--- config.mk ---
export PLATFORM = ihp-sg13g2
export DESIGN_NAME = jesd204b_rx_cgs_ctrl_ml
export DESIGN_NICKNAME = d
export VERILOG_FILES = /design/src/rtl/jesd204b_rx_cgs_ctrl_ml.sv
export SDC_FILE = /design/constraint.sdc
export NUM_CORES = 1
export LEC_CHECK = 0
export ABC_AREA = 1
export CAP_MARGIN = 15
export CORE_MARGIN = 18
export CORE_UTILIZATION = 59
export DETAILED_ROUTE_END_ITERATION = 12
export DONT_BUFFER_PORTS = 1
export HOLD_SLACK_MARGIN = 0.15
export PLACE_DENSITY = 0.78
export SLEW_MARGIN = 20
export SYNTH_ARGS = -nofsm -noshare
export SYNTH_HDL_FRONTEND = slang
export SYNTH_SLANG_ARGS = --single-unit
export TNS_END_PERCENT = 30
--- constraint.sdc ---
create_clock -name i_usrclk -period 1.2 [get_ports i_usrclk]
set_input_delay 0.12 -clock i_usrclk [delete_from_list [all_inputs] [get_ports i_usrclk]]
set_output_delay 0.12 -clock i_usrclk [all_outputs]
set_load 0.05 [all_outputs]
--- src/rtl/jesd204b_rx_cgs_ctrl_ml.sv ---
// rtl/jesd204b_rx_cgs_ctrl_ml.sv - multi-lane JESD204B RX comma alignment, CGS lock, LMFC and nsync control
// Each lane slides until commas line up and locks after CGS_K_MIN good commas; the link releases nsync on an LMFC edge.
module jesd204b_rx_cgs_ctrl_ml #(
  parameter int NUM_LANES      = 4,
  parameter int USERDATA_WIDTH = 32,
  parameter int K_FRAMES       = 32,
  parameter int F_OCTETS       = 1,
  parameter int FMLC_CNT_WIDTH = 8,
  parameter int SLIDE_GAP      = 32,
  parameter int CGS_K_MIN      = 4,
  parameter int LOSS_ERR       = 3
) (
  input  logic                                  i_usrclk,
  input  logic                                  i_rst_n,
  input  logic                                  i_link_en,
  input  logic                                  i_sysref,
  input  logic [NUM_LANES*USERDATA_WIDTH-1:0]   i_rx_data,
  input  logic [NUM_LANES*USERDATA_WIDTH/8-1:0] i_rx_charisk,
  input  logic [NUM_LANES*USERDATA_WIDTH/8-1:0] i_rx_err,
  output logic [NUM_LANES-1:0]                  o_rxslide,
  output logic [NUM_LANES-1:0]                  o_lane_locked,
  output logic                                  o_nsync,
  output logic [FMLC_CNT_WIDTH-1:0]             o_lmfc_cnt,
  output logic                                  o_lmfc_edge,
  output logic                                  o_sysref_seen,
  output logic [NUM_LANES*USERDATA_WIDTH-1:0]   o_data,
  output logic                                  o_data_valid
);
  localparam int OCTETS      = USERDATA_WIDTH / 8;
  localparam int LMFC_PERIOD = K_FRAMES * F_OCTETS / 4;
  localparam int CW          = $clog2(SLIDE_GAP + CGS_K_MIN + LOSS_ERR + 1);
  localparam logic [CW-1:0] GAP_LAST  = CW'(SLIDE_GAP - 1);
  localparam logic [CW-1:0] KMIN_LAST = CW'(CGS_K_MIN - 1);
  localparam logic [CW-1:0] ERR_LAST  = CW'(LOSS_ERR - 1);
  localparam logic [CW-1:0] CNT_ONE   = CW'(1);
  localparam logic [FMLC_CNT_WIDTH-1:0] LMFC_LAST = FMLC_CNT_WIDTH'(LMFC_PERIOD - 1);
  localparam logic [FMLC_CNT_WIDTH-1:0] LMFC_ONE  = FMLC_CNT_WIDTH'(1);
  localparam logic [USERDATA_WIDTH-1:0] COMMA_WORD = {OCTETS{8'hBC}};

  typedef enum logic [1:0] {L_HUNT, L_SLIDE_WAIT, L_CHECK, L_LOCKED} lane_st_e;
  typedef enum logic [1:0] {K_SYNC, K_WAIT_LMFC, K_ILAS, K_DATA} link_st_e;

  logic [NUM_LANES-1:0] is_comma;
  logic [NUM_LANES-1:0] lose;

  for (genvar n = 0; n < NUM_LANES; n++) begin : g_lane
    lane_st_e        st_q;
    logic [CW-1:0]   cnt_q;
    logic            slide_q;
    logic            locked_q;
    logic            is_err;

    assign is_comma[n] = (i_rx_charisk[n*OCTETS +: OCTETS] == {OCTETS{1'b1}}) &&
                         (i_rx_data[n*USERDATA_WIDTH +: USERDATA_WIDTH] == COMMA_WORD);
    assign is_err      = |i_rx_err[n*OCTETS +: OCTETS];
    // Lets the link fall back to SYNC on the same edge the lane loses lock.
    assign lose[n]     = (st_q == L_LOCKED) && is_err && (cnt_q == ERR_LAST);
    assign o_rxslide[n]     = slide_q;
    assign o_lane_locked[n] = locked_q;

    // cnt_q is shared: slide gap in SLIDE_WAIT, comma run in CHECK, error run in LOCKED.
    always_ff @(posedge i_usrclk or negedge i_rst_n) begin
      if (!i_rst_n) begin
        st_q     <= L_HUNT;
        cnt_q    <= '0;
        slide_q  <= 1'b0;
        locked_q <= 1'b0;
      end else begin
        slide_q <= 1'b0;
        if (!i_link_en) begin
          st_q     <= L_HUNT;
          cnt_q    <= '0;
          locked_q <= 1'b0;
        end else begin
          case (st_q)
            L_HUNT: begin
              if (is_comma[n]) begin
                st_q  <= L_CHECK;
                cnt_q <= CNT_ONE;
              end else begin
                st_q    <= L_SLIDE_WAIT;
                cnt_q   <= '0;
                slide_q <= 1'b1;
              end
            end
            L_SLIDE_WAIT: begin
              if (cnt_q == GAP_LAST) begin
                st_q  <= L_HUNT;
                cnt_q <= '0;
              end else begin
                cnt_q <= cnt_q + CNT_ONE;
              end
            end
            L_CHECK: begin
              if (!is_comma[n]) begin
                st_q  <= L_HUNT;
                cnt_q <= '0;
              end else if (cnt_q == KMIN_LAST) begin
                st_q     <= L_LOCKED;
                cnt_q    <= '0;
                locked_q <= 1'b1;
              end else begin
                cnt_q <= cnt_q + CNT_ONE;
              end
            end
            L_LOCKED: begin
              if (!is_err) begin
                cnt_q <= '0;
              end else if (cnt_q == ERR_LAST) begin
                st_q     <= L_HUNT;
                cnt_q    <= '0;
                locked_q <= 1'b0;
              end else begin
                cnt_q <= cnt_q + CNT_ONE;
              end
            end
            default: st_q <= L_HUNT;
          endcase
        end
      end
    end
  end

  logic                      sysref_q;
  logic                      sysref_rise;
  logic [FMLC_CNT_WIDTH-1:0] lmfc_cnt_q;
  logic [FMLC_CNT_WIDTH-1:0] lmfc_cnt_d;
  logic                      lmfc_edge_q;
  logic                      sysref_seen_q;

  assign sysref_rise = i_sysref && !sysref_q;
  assign lmfc_cnt_d  = (sysref_rise || lmfc_cnt_q == LMFC_LAST) ? '0 : lmfc_cnt_q + LMFC_ONE;

  always_ff @(posedge i_usrclk or negedge i_rst_n) begin
    if (!i_rst_n) begin
      sysref_q      <= 1'b0;
      lmfc_cnt_q    <= '0;
      lmfc_edge_q   <= 1'b0;
      sysref_seen_q <= 1'b0;
    end else begin
      sysref_q    <= i_sysref;
      lmfc_cnt_q  <= lmfc_cnt_d;
      lmfc_edge_q <= (lmfc_cnt_d == '0);
      if (sysref_rise) sysref_seen_q <= 1'b1;
    end
  end

  link_st_e                              link_st_q;
  logic                                  nsync_q;
  logic                                  valid_q;
  logic [NUM_LANES*USERDATA_WIDTH-1:0]   data_q;
  logic                                  link_drop;

  assign link_drop = !i_link_en || !(&o_lane_locked) || (|lose);

  always_ff @(posedge i_usrclk or negedge i_rst_n) begin
    if (!i_rst_n) begin
      link_st_q <= K_SYNC;
      nsync_q   <= 1'b0;
      valid_q   <= 1'b0;
      data_q    <= '0;
    end else begin
      data_q <= i_rx_data;
      case (link_st_q)
        K_SYNC: begin
          if ((&o_lane_locked) && i_link_en && sysref_seen_q) link_st_q <= K_WAIT_LMFC;
        end
        K_WAIT_LMFC: begin
          if (link_drop) begin
            link_st_q <= K_SYNC;
          end else if (lmfc_edge_q) begin
            link_st_q <= K_ILAS;
            nsync_q   <= 1'b1;
          end
        end
        K_ILAS: begin
          if (link_drop) begin
            link_st_q <= K_SYNC;
            nsync_q   <= 1'b0;
          end else if (is_comma == '0) begin
            link_st_q <= K_DATA;
            valid_q   <= 1'b1;
          end
        end
        K_DATA: begin
          if (link_drop) begin
            link_st_q <= K_SYNC;
            nsync_q   <= 1'b0;
            valid_q   <= 1'b0;
          end
        end
        default: link_st_q <= K_SYNC;
      endcase
    end
  end

  assign o_nsync       = nsync_q;
  assign o_data_valid  = valid_q;
  assign o_data        = data_q;
  assign o_lmfc_cnt    = lmfc_cnt_q;
  assign o_lmfc_edge   = lmfc_edge_q;
  assign o_sysref_seen = sysref_seen_q;
endmodule

# Word level (Yosys, flattened, before mapping)
# Cells that the tools add are included.
# op_classes
n_lt_le_gt_ge	0
shifts	0
multipliers	0
div	0
eq_ne	73
n_mux	115
addsub	5
bitwise	0
reduce_logical	48
# op_table
cell	n
$mux 6	24
$eq 32x32->1 const B	4
$pmux 6 s4	4
$mux 2	34
$ne 3x3->1 const B	18
$eq 6x2->1 const B	8
$mux 1	41
$pmux 2 s4	5
$reduce_and 4->1	8
$add 6x1->6 const B	4
$eq 6x5->1 const B	4
$eq 2x2->1 const B	10
$reduce_and 5->1	4
$reduce_or 4->1	5
$eq 4x4->1 const B	4
$ne 4x4->1 const B	4
$logic_and 1x1->1	15
$ne 2x2->1 const B	6
$ne 3x1->1 const B	4
$ne 3x2->1 const B	4
$pmux 1 s2	6
$eq 2x1->1 const B	5
$logic_not 2->1	5
$add 8x1->8 const B	1
9 further kinds	14
# word_totals
wordCells	265
register_bits	183
mem_bits_rw	0
romBits	0
latchBits	0
n_memories	0

# Longest topological paths before layout
# Gate-level depths: netlist of run 1.
# logic_depth
word_depth	7
depth_mapped	13
mapped_depth_nobuf	13

# Least setup slack after synthesis of run 1
# Ideal clock, no wire load.
# synth_timing
kind	flip-flop to flip-flop
startpoint	reg lmfc_cnt_q[0] (netlist: o_lmfc_cnt[0])
endpoint	reg lmfc_cnt_q[7] (netlist: o_lmfc_cnt[7])
stages_incl_launch_ff	12
setup_time_ns	0.124
arrival_ns	1.055
path_slack_ns	0.021
n_path_buf	0
cell_sequence	dfrbpq_1 > nand2_1 > inv_1 > nand2_2 > nor2b_1 > nand2_1 > inv_1 > nand2_1 > inv_1 > nand2_2 > o21ai_1 > a21oi_1
# synth_between
elab_chain_cells	3
# synth_rtl
item	line	source
start: declaration	126	logic [FMLC_CNT_WIDTH-1:0] lmfc_cnt_q;
start signal: assignment	142	lmfc_cnt_q <= lmfc_cnt_d;
branches (longest 2 deep; another with $add 8x1->8)	-	
$mux 8 *	132	assign lmfc_cnt_d = (sysref_rise || lmfc_cnt_q == LMFC_LAST) ? '0 : lmfc_cnt_q + LMFC_ONE;
net lmfc_cnt_d[7]	127	logic [FMLC_CNT_WIDTH-1:0] lmfc_cnt_d;
# Mark *: on every way through the listed nets, which the timed path passes.
# A chain may end at the register's enable or synchronous reset.

# Worst setup path in the final report of run 1
# layout_timing
startpoint	in i_rx_data[92]
endpoint	reg g_lane[2].cnt_q[0]
# layout_between
elab_chain_cells	5
# layout_rtl
item	line	source
start: declaration	17	input logic [NUM_LANES*USERDATA_WIDTH-1:0] i_rx_data,
$eq 32x32->1 *	54	(i_rx_data[n*USERDATA_WIDTH +: USERDATA_WIDTH] == COMMA_WORD);
$logic_and 1x1->1 *	53	assign is_comma[n] = (i_rx_charisk[n*OCTETS +: OCTETS] == {OCTETS{1'b1}}) &&
$mux 6 / $mux 1 (equally long branches)	95, 77	
$pmux 6 s4 *	75	case (st_q)
$mux 6 *	70	if (!i_link_en) begin
end signal: assignment	91	cnt_q <= cnt_q + CNT_ONE;
end signal: assignment	103	cnt_q <= cnt_q + CNT_ONE;
end signal: assignment	114	cnt_q <= cnt_q + CNT_ONE;
end: declaration	48	logic [CW-1:0] cnt_q;
# Every way passes the cells marked *; elsewhere a longest branch is shown, timed or not.

==> results of run 1 <==
layout make-up:
type	count	area, µm²
Sequential cell	183	8976
Timing Repair Buffer	294	4191
Multi-Input combinational cell	447	4110
Fill cell	478	2812
Clock buffer	49	1504
Inverter	77	435.5
Clock inverter	9	48.99
metal layers:
layer   global-route usage  share of wire
Metal2              0.3588           0.50
Metal3              0.1900           0.39
Metal4            0.004933           0.11
Metal5                   0         0.0019
stage by stage:
stage	util	hold slack, ps
after floorplan	-	152.2
after global placement	0.6054	152.5
after detailed placement	0.6054	152.6
after CTS	0.7937	-251.5
after global routing	0.8726	-145.4
final	0.8726	-144.9
where the power goes:
| part | switching (µW) | total [µW] | internal [µW] |
|---|---|---|---|
| Clock | 2220 | 6200 | 3980 |
| Combinational | 474 | 1000 | 525 |
| Sequential | 540 | 8970 | 8430 |
| Total | 3240 | 16200 | 12900 |
synth_stat cells, drive strengths merged:
cell and instances:
nor2b 14, nor2 121, nand2b 7, a221oi 4
inv 77, nand3 31, nor4 2, nor3 31
and3 4, a21o 2, xnor2 1, dfrbpq 183
nand3b 6, a21oi 19, buf 14, nand2 166
and2 5, or2 4, nand4 8, o21ai 22
worst reg2reg max path, delay by kind of cell (launching register included):
family | cells | stage delay, ps
buffers and inverters | 2 | 120
flip-flops | 1 | 190
AND/OR/NAND/NOR | 11 | 980
worst paths after layout:
| kind | start | end | slack [ps] | cells past startpoint |
|---|---|---|---|---|
| worst max-delay path | i_rx_data[92] | g_lane[2].cnt_q[0] | -210 | 12 |
| worst min-delay path | i_link_en | g_lane[0].locked_q | -140 | 2 |
| worst max register to register | g_lane[2].cnt_q[1] | g_lane[2].st_q[1] | -190 | 13 |
| worst min register to register | g_lane[1].cnt_q[3] | g_lane[1].cnt_q[3] | 320 | 2 |
| max in group asynchronous | i_rst_n | o_data[81] | 1180 | 0 |
| min in group asynchronous | i_rst_n | o_lmfc_cnt[7] | -110 | 0 |
kinds of logic after synthesis:
kind of cell,count (synthesis),share of synthesized area
flip-flops,183,0.6745
XOR/XNOR,1,0.001092
AND/OR/NAND/NOR,399,0.2476
AO/OA/AOI/OAI,47,0.03468
buffers and inverters,91,0.04205
state kept, by name, summed over array words and instances (netlist names):
name / count
g_lane.cnt_q: 24
g_lane.slide_q: 4
sysref_q: 1
o_data: 128
o_sysref_seen: 1
g_lane.st_q: 8
o_lmfc_cnt: 8
o_data_valid: 1
g_lane.locked_q: 4
o_nsync: 1
o_lmfc_edge: 1
link_st_q: 2
repair_timing:
action,in CTS,in global routing
pin swaps,1,39
endpoints found under the hold margin,357,212
setup endpoints to repair,1,40
setup buffers,1,33
hold buffers,159,74
gates resized for setup,0,148
==> reports/qor.yml, run 1 <==
run_status:
  outcome: "finished, violations left"
  violations: "negative hold slack, max-fanout violations, negative setup slack"
critical_path:
  start_kind: "primary input"
  critPathSlowestCell: "dlygate4sd3_1"
  crit_buf_inv: 1
  worst_path_most_repeated_cell: "nand2_2"
  critPathTopFamily: "simple AND/OR/NAND/NOR gates"
  path_cells: "dlygate4sd3_1 > nand2_2 > nor2_2 > nand2_2 > nor2_2 > nand3_1 > nor2b_2 > nand2_2 > nand2b_1 > a21o_1 > nand2_1 > nand2_1"
  crit_arrival_ps: 1650
  crit_type: "primary input to register"
  crit_fanout: 3
  max_stage_delay_ps: 380
  cp-end-kind: "register"
  cp.required_ps: 1440
timing:
  layout_setup_ws_ps: -208.1
  timing.final.crit_share: 1.173
  worstMarginPinSlew_ps: 282.6
  maxSlewViolCount: 0
  fmax_ghz: 0.7102
  drv_fanout: 1
  holdWs_ps: -144.9
  fin_worst_skew_ps: 7.032
  finalSetupViolCount: 37
  hold_viol: 186
  slew_headroom: 0.8873
  fin_setup_tns_ps: -3666
  fin_crit_ps: 1408
  rsz0062_at_grt: "yes"
drt:
  num_vias: 7545
  drtAntennaViolNets: 0
  wl_metal3_mm: 18.38
  wl_per_cell_um: 44.62
  drc: 0
  viasPerCell: 7.125
  first_iter_violations: 982
  drt_wl_total_mm: 47.26
  metal4WireLength_mm: 5.278
  drtPass1Iterations: 5
  wl_metal2_mm: 23.51
global_route:
  grt_util_all_layers: 0.1337
  grt_pass1_vias: 6124
  grt_overflow: 0
  grt_max_degree: 184
  antenna_found_initial: 0
  grt_pass1_wl_mm: 50.85
synth:
  ys_ff_latch: 183
  synth_area_mm2: 0.01329
  syn_inst: 721
  mappedNetlistNets: 885
  synth_area_per_cell_um2: 18.43
  synthDistinctLibCells: 29
  synth_area_leaders: "dfrbpq_1 (67%), nand2_1 (8.4%), nor2_1 (6.1%)"
  synth_top_area_cell: "dfrbpq_1"
  ys_seq_area_frac: 0.6745
  synth_top_area_share: 0.6745
  synth_warnings: 1
floorplanning:
  ios: 312
  die_y_um: 186.1
  rows: 39
  core_mm2: 0.02208
  die_area_mm2: 0.03463
  start_util: 0.6020
  tap_cells: 0
  die_w_um: 186.1
clock_network:
  cts_tree: "done"
  clk_pin_slew_ps: 30
  clock-root-buffer: "buf_8"
  clk_latency_ps: 370
  htree_levels: 5
  cts_sinks: 183
  cts_inserted_buffers: 49
  ctsLongestPathBuffers: 3
placed_design:
  hpwl_mm: 20.95
  place_congestion: 0.5439
  port_buffers: 0
  placed_cell_area_mm2: 0.01337
  pre_cts_slack_ps: 9.519
  placed_cells: 734
cells_and_area:
  antennaDiodeCount: 0
  syn_to_final_growth_pct: 44.96
  final_cell_mix: "dlygate4sd3_1 (190), dfrbpq_1 (177), nand2_1 (107)"
  layoutNonFillerInstCount: 1059
  final_nets: 1216
  drive_gt1_frac: 0.1794
  postLayoutCellArea_mm2: 0.01927
  layout_commonest_cell: "dlygate4sd3_1"
power_and_ir_drop:
  p_per_area_mw_per_mm2: 839.4
  p_total_uw: 16170
  irDropWorstVdd_uv: 16390
  p_leak_uw: 0.4085
flow_run:
  maxCapViolCount: 0
min_path:
  hold_path_class: "primary input to register"
Power figures use the tool's default switching activity.
==> inputs of run 2 (changes only) <==
--- a/config.mk
+++ b/config.mk
@@ -12,7 +12,9 @@
 export DETAILED_ROUTE_END_ITERATION = 12
 export DONT_BUFFER_PORTS = 1
 export HOLD_SLACK_MARGIN = 0.15
+export MAX_ROUTING_LAYER = Metal4
 export PLACE_DENSITY = 0.78
+export SKIP_CTS_REPAIR_TIMING = 1
 export SLEW_MARGIN = 20
 export SYNTH_ARGS = -nofsm -noshare
 export SYNTH_HDL_FRONTEND = slang
==> run 2 against run 1 <==
  * The flow still finishes with violations (negative hold slack, max-fanout violations, negative setup slack)
  * Sequential cell count unchanged
  * Combinational power shrank 28%
  * Power is 2.8% lower
  * Wire length decreased by 20%
  * Final cell count decreased by 9.4%
  * Clock power is 3% lower
  * Critical path type unchanged
  * Largest power group unchanged
==> reports/qor.yml, run 2 (synthesis gave the netlist of run 1 again) <==
drt:
  drt_wl_total_mm: 37.87  # -20%
  wl_per_cell_um: 39.49  # -11%
  drtPass1Iterations: 5  # unchanged
  num_vias: 6471  # -14%
  first_iter_violations: 480  # -51%
  viasPerCell: 6.748  # -5.3%
  drtAntennaViolNets: 0  # unchanged
  drc: 0  # unchanged
cells_and_area:
  final_core_util: 0.7987  # -0.07388
  final_nets: 1116  # -8.2%
  multiInputGateArea_mm2: 0.003834  # -6.7%
  final_cell_mix: "dfrbpq_1 (176), dlygate4sd3_1 (156), nand2_1 (143)"
  postLayoutCellArea_mm2: 0.01763  # -8.5%
  seqCellArea_mm2: 0.008978  # about the same
  n_fill_cell: 667  # +40%
  antennaDiodeCount: 0  # unchanged
  syn_to_final_growth_pct: 32.68
  layout_commonest_cell: "dfrbpq_1"
  largest_reg_flops: 128  # unchanged
  drive_gt1_frac: 0.1189  # -0.06054
timing:
  fin_setup_tns_ps: -495.9  # +3170 ps
  hold_viol: 158  # -15%
  rsz0062_at_grt: "yes"
  fin_worst_skew_ps: 18.24  # +11.21 ps
  finalSetupViolCount: 11  # -70%
  timing.final.crit_share: 1.091  # -0.08213
  fin_crit_ps: 1310  # -98.55 ps
  maxSlewViolCount: 0  # unchanged
  fmax_ghz: 0.7636  # +7.5%
  holdWs_ps: -231.1  # -86.24 ps
  drv_fanout: 1  # unchanged
  slew_headroom: 0.8879  # about the same
  worstMarginPinSlew_ps: 281.0  # -1.589 ps
  layout_setup_ws_ps: -109.6  # +98.55 ps
power_and_ir_drop:
  p_per_area_mw_per_mm2: 891.6  # +6.2%
  p_leak_uw: 0.4670  # +14%
  irDropWorstVdd_uv: 14430  # -12%
  power.internal_uw: 12810  # -0.97%
  power.switching_uw: 2913  # -10%
  p_total_uw: 15720  # -2.8%
  pwr-share-seq: 0.570  # +0.016
  p_clk_frac: 0.384  # about the same
  swShare: 0.1853  # -0.01482
  combPwrFrac: 0.046  # -0.016
global_route:
  antenna_found_initial: 0  # unchanged
  grt_overflow: 0  # unchanged
  grt_pass1_wl_mm: 38.74  # -24%
  grt_pass1_vias: 5084  # -17%
  grt_max_degree: 184  # unchanged
  grt_util_all_layers: 0.1387  # +0.005058
critical_path:
  cp.required_ps: 1440  # about the same
  crit_type: "primary input to register"
  start_kind: "primary input"
  cp-end-kind: "register"
  crit_fanout: 3  # unchanged
  crit_arrival_ps: 1550  # -100 ps
clock_network:
  ctsLongestPathBuffers: 3  # unchanged
  clk_pin_slew_ps: 30  # about the same
  cts_tree: "done"
  cts_inserted_buffers: 49  # unchanged
  cts_sinks: 183  # unchanged
  htree_levels: 5  # unchanged
  clock-root-buffer: "buf_8"
  clk_latency_ps: 380  # about the same
floorplanning:
  tap_cells: 0  # unchanged
  ios: 312  # unchanged
  die_w_um: 186.1  # unchanged
  core_mm2: 0.02208  # unchanged
  die_y_um: 186.1  # unchanged
  die_area_mm2: 0.03463  # unchanged
  rows: 39  # unchanged
  start_util: 0.6020  # unchanged
min_path:
  hold_path_class: "primary input to register"
flow_run:
  maxCapViolCount: 0  # unchanged
placed_design:
  placed_cell_area_mm2: 0.01337  # unchanged
  place_congestion: 0.6787  # +25%
  port_buffers: 0  # unchanged
  pre_cts_slack_ps: 9.519  # unchanged
  hpwl_mm: 20.95  # unchanged
run_status:
  outcome: "finished, violations left"
  violations: "negative hold slack, max-fanout violations, negative setup slack"
## run 2: cell count changes in the layout (fill, tap and decap cells not counted), moves of 2 or more
cell and change:
dlygate4sd3_1 -34, dlygate4sd2_1 -43, nand2_2 -36, buf_1 -21, inv_1 +4, nor2_2 -29
nor3_1 +5, buf_2 -2, nand2_1 +36, nor2_1 +29, nor3_2 -5, inv_2 -4
## run 2: routing by layer
layer	vias up	routed length (µm)	part of all wire	GRT usage
Metal1	2894	-	-	-
Metal2	3204	19530	0.52	0.2629
Metal3	373	16000	0.42	0.1502
Metal5	-	0	0	-
Metal4	0	2339	0.062	0
## run 2: stage by stage
step / instances / hold WS, ps
finish: 959 / -231.1
global route: 959 / -280.8
CTS: 792 / -258.5
detailed placement: 734 / 152.6
global placement: 734 / 152.5
floorplan: 721 / 152.2
## run 2: layout make-up
cell class                 instances  area share
timing repair buffer             194      0.1611
sequential                       183      0.5091
clock buffer                      49     0.08530
inverter                          77     0.02428
clock inverter                     9    0.002778
multi-input combinational        447      0.2174
## run 2: worst paths after layout
path	start	to	slack, ps	cells past startpoint
setup reg to reg	g_lane[2].cnt_q[0]	g_lane[2].st_q[1]	-100	12
min in group asynchronous	i_rst_n	o_lmfc_cnt[7]	-130	0
hold / removal	i_rx_data[50]	o_data[50]	-230	0
hold reg to reg	g_lane[3].cnt_q[0]	g_lane[3].cnt_q[0]	300	1
max in group asynchronous	i_rst_n	o_data[123]	1130	0
setup / recovery	i_rx_charisk[11]	g_lane[2].st_q[1]	-110	11
## run 2: power groups by stage
stage               clock (µW)  combinational, µW  sequential [µW]
floorplan                    0                265             8970
global placement             0                338             8990
global route              6320                773             8980
CTS                       5900                350             8940
finish                    6030                724             8970
detailed placement           0                347             9000
## run 2: critical path: stages
cell and delay [ps]:
nand4_1 170, dlygate4sd3_1 460, nor2_1 80, nand3_1 150, nor2b_2 90, nand3_1 190
nand2_2 70, nand2_2 80, nand2_2 50, nand2_2 60, nand2_2 30
